[config.mk]
export PLATFORM = ihp-sg13g2
export DESIGN_NAME = cic_comb_decimator
export DESIGN_NICKNAME = d
export VERILOG_FILES = /design/src/rtl/cic_pkg.sv /design/src/rtl/cic_comb.sv /design/src/rtl/cic_comb_decimator.sv
export SDC_FILE = /design/constraint.sdc
export NUM_CORES = 1
export LEC_CHECK = 0
export BUFFER_PORTS_ARGS = -buffer_cell sg13g2_buf_4
export CAP_MARGIN = 20
export CORE_ASPECT_RATIO = 0.8
export CORE_MARGIN = 24
export CORE_UTILIZATION = 60
export DETAILED_ROUTE_END_ITERATION = 8
export PLACE_DENSITY = 0.8
export SYNTH_ARGS = -nofsm -noshare
export SYNTH_HDL_FRONTEND = slang
export SYNTH_HIERARCHICAL = 1
export SYNTH_SLANG_ARGS = --single-unit
[constraint.sdc]
create_clock -name i_clk -period 2.1 [get_ports i_clk]
set_input_delay 0.525 -clock i_clk [delete_from_list [all_inputs] [get_ports i_clk]]
set_output_delay 0.525 -clock i_clk [all_outputs]
set_load 0.02 [all_outputs]
[src/rtl/cic_pkg.sv]
// Shared CIC constants and sizing helpers, used by both the integrator chain and the comb back end.
package cic_pkg;

    localparam int unsigned CIC_STAGES     = 3;
    localparam int unsigned CIC_DECIM      = 64;
    localparam int unsigned CIC_DIFF_DELAY = 1;

    // Ceiling log2; returns 0 for inputs of 0 or 1.
    function automatic int unsigned clog2(input int unsigned value);
        int unsigned result;
        result = 0;
        for (int i = 0; i < 32; i++) begin
            if ((32'd1 << i) < value) begin
                result = i + 1;
            end
        end
        return result;
    endfunction

    function automatic int unsigned cic_width(input int unsigned bin, input int unsigned n,
                                              input int unsigned r, input int unsigned m);
        return bin + n * clog2(r * m);
    endfunction

endpackage

[src/rtl/cic_comb.sv]
// One CIC comb (differentiator) stage: y = x - x delayed by DIFF_DELAY valid samples,
// registered, with the valid pipelined alongside.
module cic_comb #(
    parameter int unsigned WIDTH      = 24,
    parameter int unsigned DIFF_DELAY = 1
) (
    input  logic             i_clk,
    input  logic             i_rst,
    input  logic             i_valid,
    input  logic [WIDTH-1:0] i_data,
    output logic             o_valid,
    output logic [WIDTH-1:0] o_data
);

    logic [DIFF_DELAY-1:0][WIDTH-1:0] del_q, del_d;
    logic [WIDTH-1:0]                 y_q, y_d;
    logic                             valid_q;

    // Delay line and output only move on valid so the differential delay counts samples, not cycles.
    always_comb begin
        del_d = del_q;
        y_d   = y_q;
        if (i_valid) begin
            y_d      = i_data - del_q[DIFF_DELAY-1];
            del_d[0] = i_data;
            for (int i = 1; i < DIFF_DELAY; i++) begin
                del_d[i] = del_q[i-1];
            end
        end
    end

    always_ff @(posedge i_clk) begin
        if (i_rst) begin
            del_q   <= '0;
            y_q     <= '0;
            valid_q <= 1'b0;
        end else begin
            del_q   <= del_d;
            y_q     <= y_d;
            valid_q <= i_valid;
        end
    end

    assign o_valid = valid_q;
    assign o_data  = y_q;

endmodule

[src/rtl/cic_comb_decimator.sv]
// CIC back end: decimates the integrator output by DECIM, then runs STAGES pipelined comb stages.
// All arithmetic wraps modulo 2^WIDTH; width growth is the integrator's responsibility.
module cic_comb_decimator
    import cic_pkg::*;
#(
    parameter int unsigned WIDTH      = 24,
    parameter int unsigned STAGES     = CIC_STAGES,
    parameter int unsigned DECIM      = CIC_DECIM,
    parameter int unsigned DIFF_DELAY = CIC_DIFF_DELAY
) (
    input  logic             i_clk,
    input  logic             i_rst,
    input  logic             i_en,
    input  logic [WIDTH-1:0] i_data,
    output logic [WIDTH-1:0] o_data,
    output logic             o_valid
);

    localparam int unsigned     CntW   = (clog2(DECIM) > 0) ? clog2(DECIM) : 1;
    localparam logic [CntW-1:0] CntMax = CntW'(DECIM - 1);

    logic [CntW-1:0]  cnt_q, cnt_d;
    logic [WIDTH-1:0] cap_q, cap_d;
    logic             cap_valid_q, cap_valid_d;

    always_comb begin
        cnt_d       = cnt_q;
        cap_d       = cap_q;
        cap_valid_d = 1'b0;
        if (i_en) begin
            if (cnt_q == CntMax) begin
                cnt_d       = '0;
                cap_d       = i_data;
                cap_valid_d = 1'b1;
            end else begin
                cnt_d = cnt_q + 1'b1;
            end
        end
    end

    always_ff @(posedge i_clk) begin
        if (i_rst) begin
            cnt_q       <= '0;
            cap_q       <= '0;
            cap_valid_q <= 1'b0;
        end else begin
            cnt_q       <= cnt_d;
            cap_q       <= cap_d;
            cap_valid_q <= cap_valid_d;
        end
    end

    logic [STAGES:0][WIDTH-1:0] stage_data;
    logic [STAGES:0]            stage_valid;

    assign stage_data[0]  = cap_q;
    assign stage_valid[0] = cap_valid_q;

    for (genvar k = 0; k < STAGES; k++) begin : g_comb
        cic_comb #(
            .WIDTH      (WIDTH),
            .DIFF_DELAY (DIFF_DELAY)
        ) u_comb (
            .i_clk   (i_clk),
            .i_rst   (i_rst),
            .i_valid (stage_valid[k]),
            .i_data  (stage_data[k]),
            .o_valid (stage_valid[k+1]),
            .o_data  (stage_data[k+1])
        );
    end

    assign o_data  = stage_data[STAGES];
    assign o_valid = stage_valid[STAGES];

endmodule

==> out/results.txt <==
Simple-gate area share of the yosys netlist: 0.308
Main combinational cell family by area after synthesis: simple AND/OR/NAND/NOR gates
WS Path Type: reg -> reg
Combinational group share of total power: 0.016
Slowest CP cell: a221oi_1
CP Buf/Inv Count: 1
Starting density of the core: 0.618
R2R cell count: 10
Seq/Total Area, Yosys: 0.398
Startpoint Class: register
PortBufs: 51
Hold Path End: g_comb[2].u_comb/o_data[16]$_SDFFE_PP0P_
Largest net degree at the start of global routing: 17
Chip height: 219 µm
Slew HR: 0.785
CP Depth: 10
Share of the synthesized area in the top cell type: 0.398
Wirelength per Cell: 22.0 µm
Hold Path Class: reg -> reg
Max incr delay on CP: 0.26 ns
Synthesized area: 21900 µm²
Via count: 10719
Most common cell after layout, fill and taps aside: nand2_1
Clock network fraction of design power: 0.419
Post-DRT Antenna Nets: 0
Power Density: 326 nW/µm²
Mux cell area share after synthesis: 0.0368
Yosys warnings: 6
Remaining DRCs: 0
Max Freq: 0.523 GHz
Status: complete, but fails checks
Psw: 1.22 mW
DR iter-0 viols: 613
Peak VDD IR: 9.22 mV
Internal Pwr Total: 6.92 mW
GPL Wtd Cong: 0.478
DPL Wire Length: 30.8 mm
#FFs+latches synth: 178
Global-route wire length before repair: 64.9 mm
Final-report setup violation count: 0
Grt total ovfl: 0
Clock root buffer master: buf_8
N_taps: 0
Metal4 Usage GRT: 0
Seq pwr share: 0.565
Synth Flop Type: dfrbpq_1
Inserted Diodes: 0
CTS Buffer Depth: 3
Worst-path cell chain: nor2b_2, a21oi_2, a221oi_1, or3_1, nand4_1, buf_1, a21oi_2, a21oi_1, or4_1, a221oi_1
Worst EP arrival: 2.15 ns
P_leak: 785 nW
Die width: 262 µm
Hold wc startpoint: g_comb[2].u_comb/o_data[16]$_SDFFE_PP0P_
Xor-xnor portion of the synthesized cell area: 0.0444
Max-capacitance violation count: 0
Failing checks: max-fanout violations
CTS buffer count: 49
Multi-input logic area: 11700 µm²
Pins over their fanout limit: 1
GR peak layer: Metal2
RSZ-0062 raised after global routing: no
Setup WS pre-CTS: 0.175 ns
# fillers: 1737
Max-slew violations: 0
Cell family with most CP delay: compound AO/OA/AOI/OAI gates
Hold Fails Final Rpt: 0
FF/Latch Area: 8720 µm²
Setup TNS: 0 ns
Vias in the first global route: 10613
Total routed wirelength: 40.1 mm
Initial antenna violation count: 0
H-tree Lvls: 5
Post-CTS Resized: 0
# nets final: 1835
Area growth syn-to-layout: 14.0%
Fraction of layout cells with a size suffix above 1: 0.0753
Hold Path Depth: 2
Die Area: 57200 µm²
Sw frac: 0.150
R2r setup slk: 0.19 ns
First drt pass iteration count: 4
Routed vias/inst: 5.89
Row Count: 44
Most frequent cells in the layout: nand2_1 (227), dfrbpq_1 (178), tiehi (178)
Worst clock skew: 0.00688 ns
Tightest Pin Transition: 0.538 ns
Clock Sink Count: 178
Core area: 35400 µm²
Synth unique cells: 38
GR Util Metal3: 0.156
Syn Inst Count: 1547
Final worst-path setup slack: 0.188 ns
Tot Pwr: 8.14 mW
Compound-cell area share of the yosys netlist: 0.144
Worst EP required: 2.34 ns
CTS tree: done
Worst Path Max Fanout: 5
Metal2 Use GR: 0.219
Final Critical Period: 1.91 ns
Top cells by area, synth: dfrbpq_1 (40%), nand2_1 (7.5%), a21oi_1 (7.1%)
Clk pin slew, worst setup/hold paths: 0.03 ns
Total GRT Usage: 0.0921
Avg Inst Size Synth: 14.2 µm²
Critical path endpoint category: register
Worst R2R Start: g_comb[0].u_comb/del_q[0]$_SDFFE_PP0P_
Worst-Skew Late Latency: 0.38 ns
Top Ports: 52
Period utilisation layout: 0.911
Yosys top cell by area: dfrbpq_1
Worst r2r dst: g_comb[0].u_comb/o_data[21]$_SDFFE_PP0P_
state kept, by name, indices dropped and copies added, names as in the netlist:
| signal | count |
|---|---|
| g_comb.u_comb/o_data | 72 |
| g_comb.u_comb/del_q | 72 |
| cap_valid_q | 1 |
| cnt_q | 6 |
| g_comb.u_comb/o_valid | 3 |
| cap_q | 24 |
cells in the mapped netlist (17+ instances only):
cell and n:
dfrbpq_1 178, xnor2_1 50, nor3_1 24, and2_1 25, mux2_1 40, nor2b_1 131, nand2_1 227, nand2b_1 93
nor2_1 135, inv_1 51, o21ai_1 78, buf_1 75, xor2_1 17, buf_8 19, nand4_1 36, nand3_1 34
a21oi_1 171, a221oi_1 33
per-stage QoR:
| stage | instances | utilization | hold WS (ns) | area, µm² |
|---|---|---|---|---|
| 4_1_cts | 1818 | 0.704 | 0.303 | 24900 |
| 5_1_grt | 1820 | 0.704 | 0.323 | 25000 |
| 6_report | 1820 | 0.704 | 0.303 | 25000 |
| 2_1_floorplan | 1721 | - | 0.275 | 23200 |
| 3_3_place_gp | 1755 | 0.659 | 0.292 | 23400 |
| 3_5_place_dp | 1755 | 0.659 | 0.292 | 23400 |
logic make-up (layout without fill, tap and decap cells):
group / count (synthesis) / after routing
other cells: 4 / 178
xor+xnor: 67 / 67
compound gates: 315 / 315
simple gates: 780 / 780
flops: 178 / 178
buf+inv: 159 / 258
mux: 44 / 44
worst reg2reg max path, delay by kind of cell (launching register included):
kind	cells	stage delay [ns]
AOI/OAI and AO/OA	5	0.73
and+or+nand+nor	4	0.70
DFF	1	0.20
buffers and inverters	1	0.15
per-layer routing:
layer | vias to the layer above | routed length (µm)
Metal1 | 5708 | -
Metal2 | 4776 | 20600
Metal3 | 229 | 18400
Metal4 | 6 | 988
Metal5 | - | 8
final cells by class:
| type | count | share of cell area |
|---|---|---|
| Clock buffer | 49 | 0.0603 |
| Inverter | 57 | 0.0129 |
| Multi-Input combinational cell | 1206 | 0.467 |
| Tie cell | 178 | 0.0517 |
| Timing Repair Buffer | 138 | 0.0553 |
| Clock inverter | 14 | 0.00305 |
| Sequential cell | 178 | 0.349 |
power groups by stage:
stage | combinational [mW] | clock (mW) | sequential, mW
after detailed placement | 0.125 | 0 | 4.64
after global placement | 0.124 | 0 | 4.64
after floorplan | 0.0810 | 0 | 4.64
final | 0.130 | 3.41 | 4.60
after global routing | 0.147 | 3.60 | 4.59
after CTS | 0.125 | 3.44 | 4.60
worst max-delay path by stage:
stage / start / to
6_report: g_comb[0].u_comb/del_q[0]$_SDFFE_PP0P_ / g_comb[0].u_comb/o_data[21]$_SDFFE_PP0P_
5_1_grt: g_comb[0].u_comb/del_q[0]$_SDFFE_PP0P_ / g_comb[0].u_comb/o_data[21]$_SDFFE_PP0P_
4_1_cts: g_comb[1].u_comb/del_q[0]$_SDFFE_PP0P_ / g_comb[1].u_comb/o_data[21]$_SDFFE_PP0P_
3_5_place_dp: g_comb[1].u_comb/del_q[0]$_SDFFE_PP0P_ / g_comb[1].u_comb/o_data[21]$_SDFFE_PP0P_
3_3_place_gp: g_comb[1].u_comb/del_q[0]$_SDFFE_PP0P_ / g_comb[1].u_comb/o_data[21]$_SDFFE_PP0P_
2_1_floorplan: g_comb[1].u_comb/del_q[0]$_SDFFE_PP0P_ / g_comb[1].u_comb/o_data[21]$_SDFFE_PP0P_
what timing repair did:
action,4_1_cts,5_1_grt
endpoints found under the setup margin,0,1
setup buffers,0,2
hold buffers,0,0
Power figures use the tool's default switching activity.
